## config.mk

```make
export PLATFORM = asap7
export DESIGN_NAME = mant_mul_seq
export DESIGN_NICKNAME = d
export VERILOG_FILES = /design/src/rtl/mant_mul_seq.sv
export SDC_FILE = /design/constraint.sdc
export NUM_CORES = 1
export LEC_CHECK = 0
export BUFFER_PORTS_ARGS = -buffer_cell BUFx3_ASAP7_75t_R
export CORE_MARGIN = 1
export CORE_UTILIZATION = 60
export CORNER = WC
export DETAILED_ROUTE_END_ITERATION = 8
export PLACE_DENSITY = 0.85
export SLEW_MARGIN = 20
export SYNTH_ARGS = -nofsm -noshare
export SYNTH_HDL_FRONTEND = slang
export SYNTH_SLANG_ARGS = --single-unit
export TNS_END_PERCENT = 1
```

## constraint.sdc

```tcl
# times in ps, capacitances in fF
create_clock -name CLK -period 2070 [get_ports CLK]
set_clock_uncertainty 20 [all_clocks]
set_input_delay 207 -clock CLK [delete_from_list [all_inputs] [get_ports CLK]]
set_output_delay 207 -clock CLK [all_outputs]
set_load 0.5 [all_outputs]
```

## src/rtl/mant_mul_seq.sv

```systemverilog
// mant_mul_seq: sequential 24x24 significand multiplier for an IEEE-754
// single-precision multiply front end. Operands are unpacked at acceptance,
// the exponent sum, sign and special-case flags are latched, and the
// significand product is accumulated by shift-add over the multiplier.
//
// Build option: define MUL_RADIX4_EN to retire two multiplier bits per CALC
// cycle (12 cycles) instead of one (24 cycles). P is identical in both builds.

module mant_mul_seq #(
    parameter int BIAS = 127
) (
    input  logic        CLK,
    input  logic        RST,
    input  logic [31:0] A,
    input  logic [31:0] B,
    input  logic        in_valid,
    output logic        in_ready,
    output logic [47:0] P,
    output logic [9:0]  Ez_add,
    output logic        sign_z,
    output logic        is_zero,
    output logic        is_inf,
    output logic        is_nan,
    output logic        out_valid,
    input  logic        out_ready
);

`ifdef MUL_RADIX4_EN
    localparam int STEPS = 12;
    localparam int SHIFT = 2;
`else
    localparam int STEPS = 24;
    localparam int SHIFT = 1;
`endif

    localparam logic [4:0] LAST_ITER = 5'(STEPS - 1);
    localparam logic [9:0] BIAS_W    = 10'(BIAS);

    typedef enum logic [1:0] {
        IDLE = 2'd0,
        CALC = 2'd1,
        DONE = 2'd2
    } state_t;

    state_t state, state_nxt;

    logic [47:0] mcand;     // multiplicand, shifted left as bits are retired
    logic [23:0] mplier;    // multiplier, shifted right as bits are retired
    logic [4:0]  iter;      // CALC steps completed so far
    logic [47:0] step_add;  // partial product added this CALC cycle

    // Field extraction of both operands.
    logic        sa, sb;
    logic [7:0]  ea, eb;
    logic [22:0] ma, mb;

    assign {sa, ea, ma} = A;
    assign {sb, eb, mb} = B;

    // Denormals and zero use an implicit 0 and an effective exponent of 1.
    logic [23:0] sig_a, sig_b;
    logic [7:0]  exp_a, exp_b;

    assign sig_a = {(ea != 8'd0), ma};
    assign sig_b = {(eb != 8'd0), mb};
    assign exp_a = (ea == 8'd0) ? 8'd1 : ea;
    assign exp_b = (eb == 8'd0) ? 8'd1 : eb;

    // Operand classification.
    logic zero_a, zero_b, inf_a, inf_b, nan_a, nan_b;
    logic nan_in, inf_in, zero_in;

    assign zero_a = (ea == 8'd0)   && (ma == 23'd0);
    assign zero_b = (eb == 8'd0)   && (mb == 23'd0);
    assign inf_a  = (ea == 8'hFF) && (ma == 23'd0);
    assign inf_b  = (eb == 8'hFF) && (mb == 23'd0);
    assign nan_a  = (ea == 8'hFF) && (ma != 23'd0);
    assign nan_b  = (eb == 8'hFF) && (mb != 23'd0);

    assign nan_in  = nan_a || nan_b || (inf_a && zero_b) || (zero_a && inf_b);
    assign inf_in  = (inf_a || inf_b) && !nan_in;
    assign zero_in = (zero_a || zero_b) && !nan_in;

    assign in_ready  = (state == IDLE);
    assign out_valid = (state == DONE);

    // Partial product for the multiplier bit(s) retired this cycle.
    always_comb begin
        // NOTE: every signal driven here gets a default first so no path leaves it unassigned (which would infer a latch).
        step_add = 48'd0;
        if (mplier[0]) step_add = mcand;
`ifdef MUL_RADIX4_EN
        if (mplier[1]) step_add = step_add + (mcand << 1);
`endif
    end

    // Next-state logic for the IDLE -> CALC -> DONE handshake sequence.
    always_comb begin
        state_nxt = state;
        case (state)
            IDLE:    if (in_valid)          state_nxt = CALC;
            CALC:    if (iter == LAST_ITER) state_nxt = DONE;
            DONE:    if (out_ready)         state_nxt = IDLE;
            default:                        state_nxt = IDLE;
        endcase
    end

    // State register; reset abandons any in-flight operation.
    always_ff @(posedge CLK or negedge RST) begin
        // NOTE: sequential state uses non-blocking assignments so every register samples pre-edge values.
        if (!RST) state <= IDLE;
        else      state <= state_nxt;
    end

    // Datapath: latch operands at acceptance, shift-add during CALC, hold in DONE.
    always_ff @(posedge CLK or negedge RST) begin
        if (!RST) begin
            mcand   <= 48'd0;
            mplier  <= 24'd0;
            iter    <= 5'd0;
            P       <= 48'd0;
            Ez_add  <= 10'd0;
            sign_z  <= 1'b0;
            is_zero <= 1'b0;
            is_inf  <= 1'b0;
            is_nan  <= 1'b0;
        end else begin
            case (state)
                IDLE: begin
                    if (in_valid) begin
                        mcand   <= {24'd0, sig_a};
                        mplier  <= sig_b;
                        iter    <= 5'd0;
                        P       <= 48'd0;
                        Ez_add  <= {2'b00, exp_a} + {2'b00, exp_b} - BIAS_W;
                        sign_z  <= sa ^ sb;
                        is_zero <= zero_in;
                        is_inf  <= inf_in;
                        is_nan  <= nan_in;
                    end
                end
                CALC: begin
                    P      <= P + step_add;
                    mcand  <= mcand << SHIFT;
                    mplier <= mplier >> SHIFT;
                    iter   <= iter + 5'd1;
                end
                default: ;
            endcase
        end
    end

endmodule

```

==> Word-level counts from Yosys, hierarchy flattened <==
Index checks and enable logic that the tools add are counted.
{ "word_totals": {"reg_bits": 141, "out_inout_bits": 64} }
{ "op_classes": {"n_addsub": 4, "n_eq_ne": 8, "mux": 15, "bitwise_logic": 1, "n_reduce_logical": 29} }
{ "op_table": {"columns": ["cell", "n"], "rows": [
  ["48-bit case mux with 2 select lines", 2],
  ["48-bit 2-to-1 mux", 3],
  ["48-bit adder", 1],
  ["24-bit case mux with 2 select lines", 1],
  ["23-bit logical NOT", 2],
  ["23-bit nonzero test", 2],
  ["24-bit 2-to-1 mux", 1],
  ["8-bit equality test (second input constant)", 2],
  ["8-bit logical NOT", 2],
  ["8-bit 2-to-1 mux", 2],
  ["8-bit nonzero test", 2],
  ["1-bit logical AND", 10],
  ["5-bit case mux with 2 select lines", 1],
  ["9-bit by 7-bit subtractor with 10-bit output (second input constant)", 1],
  ["8-bit by 8-bit adder with 9-bit output", 1],
  ["2-bit 2-to-1 mux", 3],
  ["2-bit case mux with 3 select lines", 1],
  ["5-bit by 1-bit adder with 5-bit output (second input constant)", 1],
  ["5-bit equality test (second input constant)", 1],
  ["1-bit logical OR", 5],
  ["5-bit 2-to-1 mux", 1],
  ["2-bit != test (second input constant)", 2],
  ["2-bit AND reduction", 2],
  ["3-bit AND reduction", 1],
  ["other kinds (7)", 7]
]} }

==> Depth between registers and ports, before layout <==
Gate-level depths: netlist (run 1).
{ "logic_depth": {"word_depth": 7, "ltp_mapped": 20, "depth_no_buf": 14} }

==> Worst setup path after synthesis (run 1) <==
Ideal clock, no wire load.
{ "synth_path": {"kind": "register -> register", "startpoint": "register mplier[0]", "endpoint": "register P[46]", "arrival_ps": 978.7, "required_ps": 2016.7, "slack_ps": 1038.1, "stages_incl_launch_ff": 21, "n_path_buf": 7, "synth_period_minus_slack_ps": 1031.9, "path_cell_list": "DFFASRHQNx1 -> BUFx4f -> BUFx4f -> BUFx4f -> BUFx3 -> BUFx3 -> BUFx2 -> NOR2x1 -> FAx1 -> NOR3x1 -> AO221x1 -> NOR2x1 -> AO211x2 -> AO211x2 -> AO221x1 -> AO21x1 -> OA21x2 -> OA21x2 -> XOR2x2 -> AO32x1 -> BUFx2"} }
{ "synth_between": {"elab_chain_len": 3} }
{ "synth_rtl": {"columns": ["element", "line_no", "source"], "rows": [
  ["start: declaration", "48", "logic [23:0] mplier;"],
  ["start signal: assignment", "132", "mplier <= sig_b;"],
  ["start signal: assignment", "145", "mplier <= mplier >> SHIFT;"],
  ["48-bit 2-to-1 mux", "91", "if (mplier[0]) step_add = mcand;"],
  ["48-bit adder", "143", "P <= P + step_add;"],
  ["48-bit case mux with 2 select lines", "128", "case (state)"],
  ["end signal: assignment", "143", null],
  ["end: declaration", "18", "output logic [47:0] P,"]
]} }
No other way between the ends.
A chain may end at the register's enable or synchronous reset.

==> Final worst setup path (run 1) <==
{ "layout_path": {"startpoint": "register mplier[0]", "endpoint": "register P[39]"} }
The elaborated chain is that of the path after synthesis.

==> results.sh, run 1 <==
export IMPL_design_area_um2=212
export IMPL_ios=132
export IMPL_yosysSeqAreaShare=0.274
export IMPL_rsz0062_at_grt="false"
export IMPL_clk_pin_slew_ps=26
export IMPL_gp_congestion=0.601
export IMPL_cts_sinks=141
export IMPL_synth_area_per_cell_um2=0.128
export IMPL_final_cell_count_no_fill=1828
export IMPL_placed_cell_area_um2=206
export IMPL_die_w_um=20.0
export IMPL_drive_above_1_share=0.356
export IMPL_fmax_mhz=976
export IMPL_run_status="finished clean"
export IMPL_synthCells=1522
export IMPL_drt_first_pass_iters=4
export IMPL_critical_path_class="reg2reg"
export IMPL_hold_class="reg2reg"
export IMPL_most_common_layout_cells="DFFASRHQNx1 (141), TIEHIx1 (141), NAND2x1 (137), BUFx3 (131), AO21x1 (130)"
export IMPL_p_leak_nw=2220
export IMPL_grt_max_degree=73
export IMPL_drt_iter0_drc=443
export IMPL_cts_buffers=17
export IMPL_die_height_um=20.0
export IMPL_maxCapViolations=0
export IMPL_critPathMaxFanout=72
export IMPL_place_inst=1797
export IMPL_cts_hold_buf=0
export IMPL_synth_cell_types=46
export IMPL_hpwl_um=3110
export IMPL_fin_crit_ps=1025
export IMPL_synthArstFlopShare=1.00
export IMPL_cts_resized=0
export IMPL_powerDensity_nw_per_um2=2770
export IMPL_crit_family="buffers and inverters"
export IMPL_ctsLongestPathBuffers=2
export IMPL_critPathLaunchType="flip-flop"
export IMPL_core_um2=320
export IMPL_crit_required_ps=2142
export IMPL_grt_ovfl_total=0
export IMPL_finalSetupViolCount=0
export IMPL_fill_cells=1653
export IMPL_ant_nets=0
export IMPL_crit_arrival_ps=1097
export IMPL_drcViolationCount=0
export IMPL_setup_tns_ps=0
export IMPL_grt_pass1_vias=13500
export IMPL_synth_top_flop_cell="DFFASRHQNx1"
export IMPL_crit_path_end_kind="flip-flop"
export IMPL_cts_tree="built"
export IMPL_fin_nets=1756
export IMPL_htreeDepth=4
export IMPL_cts_root_buf="BUFx4"
export IMPL_clkLatencyLatePin_ps=130
export IMPL_wl_per_cell_um=2.31
export IMPL_drv_slew=0
export IMPL_post_route_period_util=0.495
export IMPL_tightest_slew_ps=265
export IMPL_synth_largest_area_cell="DFFASRHQNx1"
export IMPL_netlist_area_um2=195
export IMPL_synth_top_area_frac=0.274
export IMPL_synth_seq_cells=141
export IMPL_ys_warn_count=1
export IMPL_via_count=15100
export IMPL_port_buffers=131
export IMPL_crit_chain="BUFx5 -> BUFx5 -> NOR2x1 -> AND2x2 -> OA211x2 -> AO21x1 -> NAND2x1 -> NOR2x1 -> AOI211x1 -> OAI21x1 -> XOR2x2 -> OA211x2 -> AOI21x1"
export IMPL_syn_to_final_growth_pct=8.89
export IMPL_rows=66
export IMPL_relSlewSlack=0.172
export IMPL_peakVddDrop_mv=1.18
export IMPL_grt_first_pass_wirelength_um=6730
export IMPL_wirelength_um=4230
export IMPL_die_area_um2=401
export IMPL_grt_use_total=0.127
export IMPL_start_util=0.608
export IMPL_post_cts_repair_setup_buffers=0
export IMPL_crit_path_max_incr_delay_ps=147
export IMPL_antenna_cells=0
export IMPL_finalHoldViolations=0
export IMPL_worst_path_buf_inv=2
export IMPL_worst_path_max_delay_cell="BUFx5"
export IMPL_via_per_inst=8.24
export IMPL_yosys_top_cells_area="DFFASRHQNx1 (27%), NAND2x1 (6.2%), XNOR2x2 (5.9%), AO21x1 (5.8%), AOI21x1 (4.3%)"
-- through the flow --
step,hold WS [ps],utilization,total power [mW],setup WS (ps)
2_1_floorplan,59.1,-,0.484,1038
3_3_place_gp,61.2,0.643,0.517,1108
3_5_place_dp,62.4,0.644,0.523,1093
4_1_cts,62.1,0.662,0.584,1084
5_1_grt,64.8,0.662,0.608,1027
6_report,61.8,0.662,0.587,1045
-- layout make-up --
cell class | instances | area, um2 | share of cell area
multi-input combinational | 1135 | 126 | 0.592
sequential | 141 | 53.5 | 0.252
timing repair buffer | 143 | 12.8 | 0.0602
tie | 141 | 6.17 | 0.0291
inverter | 105 | 4.61 | 0.0217
tap | 132 | 3.85 | 0.0182
clock buffer | 18 | 3.54 | 0.0167
clock inverter | 13 | 2.17 | 0.0102
-- power by group --
part           internal [mW]  switching (mW)
clock                 0.0311          0.0290
combinational          0.188           0.178
sequential             0.103          0.0557
-- worst paths after layout --
check / cells past startpoint / start / slack, ps / endpoint
min: 1 / mcand[47]$_DFFE_PN0P_ / 62 / mcand[47]$_DFFE_PN0P_
max reg2reg: 13 / mplier[0]$_DFFE_PN0P_ / 1045 / P[39]$_DFFE_PN0P_
min in group asynchronous: 1 / RST / 74 / mcand[18]$_DFFE_PN0P_
max: 13 / mplier[0]$_DFFE_PN0P_ / 1045 / P[39]$_DFFE_PN0P_
min reg2reg: 1 / mcand[47]$_DFFE_PN0P_ / 62 / mcand[47]$_DFFE_PN0P_
max in group asynchronous: 2 / RST / 1726 / mcand[39]$_DFFE_PN0P_
-- cell usage after synthesis, types with 38 or more instances --
cell and instances:
AND2x2 58, AO21x1 130, AO221x1 38, AOI21x1 72, BUFx2 113, DFFASRHQNx1 141
INVx1 104, MAJx2 40, NAND2x1 137, NOR2x1 73, OA211x2 65, OA21x2 71
OAI21x1 56, OR2x2 79, XNOR2x2 72
-- metal layers --
layer  share of wire  wire (um)  GRT usage  up-vias
M7                 0          0          0        -
M6                 0          0          0        0
M5             0.026        108     0.0293        2
M4              0.13        532     0.0285      113
M3              0.51       2170      0.261     1181
M2              0.34       1420      0.298     8299
M1                 -          -          -     5475
-- logic make-up after synthesis --
family / count (synthesis) / synth area share
compound gates: 529 / 0.316
simple gates: 458 / 0.211
buf+inv: 245 / 0.0809
flops: 141 / 0.274
xor+xnor: 104 / 0.0860
fa+ha+maj: 44 / 0.0311
other cells: 1 / 0.000225
-- registers in the layout, summed over array words and instances (netlist names), 2 cells and up --
name / count
state: 2
Ez_add: 10
mplier: 24
P: 48
mcand: 48
iter: 5
No activity file was read; power rests on OpenSTA's default activity.
==> run 2: changes to the inputs <==
Clock period 2070 ps to 960 ps, I/O delays scaled along.
==> run 2 against run 1 <==
Cell count grew 2.0%. Die area is the same. Clock power grew 120%. Flip-flop and latch count is the same. Worst setup slack lost 920 ps. Core utilization grew 0.83 points. Critical path type unchanged. Clock-buffer cell count grew 4.
==> results.sh, run 2 (same netlist as run 1, synthesis figures left out) <==
export IMPL_port_buffers=131
export IMPL_run_status="finished clean"
export IMPL_top_usage_layer="M2"
export IMPL_fmax_mhz=1200
export IMPL_finish_utilization=0.670
export IMPL_ant_nets=0
export IMPL_design_area_um2=215
export IMPL_crit_required_ps=1035
export IMPL_gp_congestion=0.606
export IMPL_globalRoutem3Util=0.258
export IMPL_drt_first_pass_iters=4
export IMPL_cts_sinks=141
export IMPL_tightest_slew_ps=240
export IMPL_via_per_inst=8.09
export IMPL_m2_length_um=1440
export IMPL_min_path_cells=4
export IMPL_clkLatencyLatePin_ps=131
export IMPL_cts_buffers=17
export IMPL_crit_chain="OR3x1 -> INVx1 -> FAx1 -> AOI221x1 -> AO221x1 -> NOR2x1 -> AOI211x1 -> OA211x2 -> OR3x1 -> AO221x1 -> AO21x1 -> XNOR2x1 -> OAI21x1 -> OA21x2"
export IMPL_ctsLongestPathBuffers=2
export IMPL_crit_arrival_ps=910
export IMPL_critical_path_class="reg2reg"
export IMPL_cts_root_buf="BUFx4"
export IMPL_drcViolationCount=0
export IMPL_placed_cell_area_um2=207
export IMPL_rows=66
export IMPL_drive_above_1_share=0.369
export IMPL_die_w_um=20.0
export IMPL_dr_wl_m4_um=526
export IMPL_reg2regPathDepth=14
export IMPL_hold_class="in2reg"
export IMPL_final_cell_count_no_fill=1865
export IMPL_cts_tree="built"
export IMPL_most_common_layout_cells="DFFASRHQNx1 (141), TIEHIx1 (141), NAND2x1 (137), BUFx3 (131), AO21x1 (130)"
export IMPL_fin_crit_ps=834
export IMPL_wirelength_um=4190
export IMPL_fin_total_pwr_mw=1.26
export IMPL_finalSetupViolCount=0
export IMPL_grt_first_pass_wirelength_um=6620
export IMPL_htreeDepth=4
export IMPL_peakVddDrop_mv=2.65
export IMPL_start_util=0.608
export IMPL_grt_max_degree=92
export IMPL_grt_use_total=0.124
export IMPL_syn_to_final_growth_pct=10.2
export IMPL_clk_pin_slew_ps=24
export IMPL_m3RoutedLength_um=2140
export IMPL_setup_tns_ps=0
export IMPL_post_route_period_util=0.869
export IMPL_drv_slew=0
export IMPL_powerDensity_nw_per_um2=5890
export IMPL_fin_nets=1792
export IMPL_worst_path_max_delay_cell="DFFASRHQNx1"
export IMPL_fill_cells=1641
export IMPL_rsz0062_at_grt="false"
export IMPL_reg2reg_slack_ps=126
export IMPL_critPathLaunchType="flip-flop"
export IMPL_die_height_um=20.0
export IMPL_grt_ovfl_total=0
export IMPL_crit_path_max_incr_delay_ps=126
export IMPL_hpwl_um=3070
export IMPL_drt_iter0_drc=537
export IMPL_grt_pass1_vias=13300
export IMPL_use_m4=0.0350
export IMPL_top_regs="P x48, mcand x48, mplier x24"
export IMPL_finalHoldViolations=0
export IMPL_die_area_um2=401
export IMPL_core_um2=320
export IMPL_critPathMaxFanout=6
export IMPL_wl_per_cell_um=2.25
export IMPL_via_count=15100
export IMPL_relSlewSlack=0.252
export IMPL_m2_usage=0.288
export IMPL_ios=132
export IMPL_place_inst=1800
export IMPL_maxCapViolations=0
export IMPL_crit_path_end_kind="flip-flop"
export IMPL_antenna_cells=0
export IMPL_p_leak_nw=2270
-- run 2: cell types whose count changed in the layout (fill, tap and decap cells not counted) --
cell	delta
CKINVDCx5p33	+1
BUFx10	+2
INVx5	+1
INVx4	-2
BUFx2	+35
BUFx5	-2
CKINVDCx6p67	-3
BUFx6f	+5
-- run 2: worst paths after layout --
kind                                    endpoint             startpoint
max                            P[32]$_DFFE_PN0P_  mplier[0]$_DFFE_PN0P_
max reg2reg                    P[32]$_DFFE_PN0P_  mplier[0]$_DFFE_PN0P_
min                        mplier[5]$_DFFE_PN0P_                   B[5]
max in group asynchronous  mcand[39]$_DFFE_PN0P_                    RST
min in group asynchronous  mcand[16]$_DFFE_PN0P_                    RST
min reg2reg                mplier[6]$_DFFE_PN0P_  mplier[6]$_DFFE_PN0P_
-- run 2: power by group --
group / total, mW / internal, mW / switching [mW] / leakage (nW)
Combinational: 0.794 / 0.407 / 0.385 / 1860
Sequential: 0.340 / 0.221 / 0.118 / 319
Clock: 0.131 / 0.0715 / 0.0591 / 96.7
-- run 2: timing repair --
action | CTS | global route
hold endpoints to repair | 67 | 10
setup buffers | 0 | 0
hold buffers | 23 | 10
-- run 2: critical path, delay by kind of cell (launching register included) --
kind | cells | cell delay (ps)
XOR/XNOR | 1 | 37
adder cells (fa/ha/maj) | 1 | 82
AND/OR/NAND/NOR | 3 | 139
buffers and inverters | 1 | 21
flip-flops | 1 | 126
AO/OA/AOI/OAI | 8 | 371
-- run 2: stage by stage --
step	setup slack, ps	hold slack [ps]
floorplan	5.36	47.8
global route	92.4	0.0490
detailed placement	141	62.3
global placement	156	61.4
CTS	132	0.134
finish	126	6.73
-- run 2: layer usage --
| layer | part of all wire | up-vias |
|---|---|---|
| M7 | 0 | - |
| M5 | 0.021 | 0 |
| M1 | - | 5547 |
| M6 | 0 | 0 |
| M2 | 0.34 | 8334 |
| M4 | 0.13 | 108 |
| M3 | 0.51 | 1101 |
-- run 2: layout make-up --
type | count | area (um2) | area share
Multi-Input combinational cell | 1135 | 126 | 0.585
Sequential cell | 141 | 53.5 | 0.249
Timing Repair Buffer | 179 | 15.8 | 0.0734
Tie cell | 141 | 6.17 | 0.0287
Inverter | 105 | 4.61 | 0.0215
Clock buffer | 22 | 3.99 | 0.0186
Tap cell | 132 | 3.85 | 0.0179
Clock inverter | 10 | 1.37 | 0.00638
==> run 3: changes to the inputs <==
Settings changed: PLACE_DENSITY 0.85 to 0.82.
==> run 3 against run 2 <==
Global-route usage grew 0.21 points. Flip-flop and latch count unchanged. Critical path type unchanged. Non-clock buffer count down 8. Largest power group unchanged. Maximum frequency is 0.80% lower. Clock-buffer cell count fell by 2. Wire length up 1.2%. Combinational power about the same. Die area is the same. Core utilization shrank 0.077 points.
==> results.sh, run 3 (same netlist as run 1, synthesis figures left out) <==
export IMPL_worst_path_max_delay_cell="DFFASRHQNx1"
export IMPL_drcViolationCount=0
export IMPL_maxCapViolations=0
export IMPL_grt_use_total=0.127
export IMPL_hpwl_um=3150
export IMPL_clkLatencyLatePin_ps=129
export IMPL_port_buffers=131
export IMPL_seqPwrFrac=0.268
export IMPL_hold_class="in2reg"
export IMPL_crit_family="compound AO/OA/AOI/OAI gates"
export IMPL_top_regs="P x48, mcand x48, mplier x24"
export IMPL_pwr_share_clk=0.106
export IMPL_gp_congestion=0.595
export IMPL_worst_path_buf_inv=1
export IMPL_critical_path_class="reg2reg"
export IMPL_htreeDepth=4
export IMPL_clk_pin_slew_ps=25
export IMPL_ctsLongestPathBuffers=2
export IMPL_rows=66
export IMPL_drv_slew=0
export IMPL_via_count=14900
export IMPL_wirelength_um=4240
export IMPL_crit_path_max_incr_delay_ps=123
export IMPL_syn_to_final_growth_pct=10.1
export IMPL_m2_length_um=1480
export IMPL_grt_ovfl_total=0
export IMPL_start_util=0.608
export IMPL_crit_arrival_ps=917
export IMPL_switching_share=0.446
export IMPL_relSlewSlack=0.251
export IMPL_crit_chain="BUFx5 -> OR2x2 -> OR2x2 -> AO221x1 -> AOI22x1 -> AND5x1 -> AO221x1 -> AOI211x1 -> OAI21x1 -> OA211x2 -> AND4x1 -> OR3x2"
export IMPL_grt_max_degree=76
export IMPL_post_cts_repair_setup_buffers=0
export IMPL_power_frac_comb=0.625
export IMPL_via_per_inst=8.04
export IMPL_critPathLaunchType="flip-flop"
export IMPL_cts_tree="built"
export IMPL_wl_per_cell_um=2.28
export IMPL_core_um2=320
export IMPL_crit_required_ps=1036
export IMPL_die_w_um=20.0
export IMPL_powerDensity_nw_per_um2=5920
export IMPL_cts_buffers=17
export IMPL_finalSetupViolCount=0
export IMPL_most_common_layout_cells="DFFASRHQNx1 (141), TIEHIx1 (141), NAND2x1 (137), BUFx3 (133), AO21x1 (130)"
export IMPL_grt_first_pass_wirelength_um=6700
export IMPL_die_height_um=20.0
export IMPL_ant_nets=0
export IMPL_die_area_um2=401
export IMPL_m3RoutedLength_um=2150
export IMPL_run_status="finished clean"
export IMPL_dr_wl_m4_um=522
export IMPL_fin_crit_ps=841
export IMPL_antenna_cells=0
export IMPL_drt_first_pass_iters=4
export IMPL_grt_pass1_vias=13400
export IMPL_critPathMaxFanout=50
export IMPL_drive_above_1_share=0.366
export IMPL_ios=132
export IMPL_cts_root_buf="BUFx4"
export IMPL_drt_iter0_drc=422
export IMPL_post_route_period_util=0.876
export IMPL_setup_tns_ps=0
export IMPL_rsz0062_at_grt="false"
export IMPL_cts_hold_buf=10
export IMPL_fmax_mhz=1190
export IMPL_holdWs_ps=5.97
export IMPL_p_int_mw=0.701
export IMPL_finalHoldViolations=0
export IMPL_cts_sinks=141
export IMPL_p_switching_mw=0.566
export IMPL_peakVddDrop_mv=2.11
export IMPL_crit_path_end_kind="flip-flop"
export IMPL_p_leak_nw=2270
export IMPL_fin_nets=1784
export IMPL_tightest_slew_ps=240
[run 3: cell count changes in the layout (fill, tap and decap cells not counted), sizes merged]
cell,previous run,this run
INV,113,115
BUF,201,191
[run 3: path summary, 6_finish.rpt]
check                      slack [ps]  depth (start not counted)                    from                endpoint
setup / recovery                  119                         12   mplier[0]$_DFFE_PN0P_       P[47]$_DFFE_PN0P_
setup reg to reg                  119                         12   mplier[0]$_DFFE_PN0P_       P[47]$_DFFE_PN0P_
hold reg to reg                    63                          1  mplier[22]$_DFFE_PN0P_  mplier[22]$_DFFE_PN0P_
hold / removal                      6                          4                   A[16]   mcand[16]$_DFFE_PN0P_
min in group asynchronous          12                          4                     RST   mcand[35]$_DFFE_PN0P_
max in group asynchronous         729                          5                     RST       P[25]$_DFFE_PN0P_
[run 3: worst reg2reg max path, stage delays in order (launching register included)]
cell	delay, ps
DFFASRHQNx1	123
BUFx5	90
OR2x2	97
OR2x2	37
AO221x1	62
AOI22x1	27
AND5x1	62
AO221x1	52
AOI211x1	51
OAI21x1	54
OA211x2	61
AND4x1	46
OR3x2	26
[run 3: routing by layer]
metal  GRT usage  part of all wire
M2         0.299              0.35
M3         0.261              0.51
M4        0.0345              0.12
M5        0.0209             0.019
M6             0           0.00071
M7             0                 0
[run 3: power groups by stage]
stage	Sequential, mW	Combinational (mW)	Clock, mW
after floorplan	0.259	0.784	0
after global placement	0.339	0.773	0
after detailed placement	0.340	0.785	0
after CTS	0.339	0.788	0.136
after global routing	0.347	0.829	0.141
final	0.340	0.794	0.135
[run 3: through the flow]
| stage | total power [mW] | utilization | area [um2] | std cells | worst slack (ps) |
|---|---|---|---|---|---|
| 2_1_floorplan | 1.04 | - | 201 | 1662 | 5.36 |
| 3_3_place_gp | 1.11 | 0.645 | 207 | 1801 | 147 |
| 3_5_place_dp | 1.13 | 0.646 | 207 | 1803 | 135 |
| 4_1_cts | 1.26 | 0.666 | 213 | 1845 | 128 |
| 5_1_grt | 1.32 | 0.669 | 214 | 1857 | 102 |
| 6_report | 1.27 | 0.669 | 214 | 1857 | 119 |
[run 3: cell type report]
cell class,count,area [um2]
Clock buffer,20,3.89
Clock inverter,12,1.66
Fill cell,1651,106
Inverter,105,4.61
Multi-Input combinational cell,1135,126
Sequential cell,141,53.5
Tap cell,132,3.85
Tie cell,141,6.17
Timing Repair Buffer,171,15.3
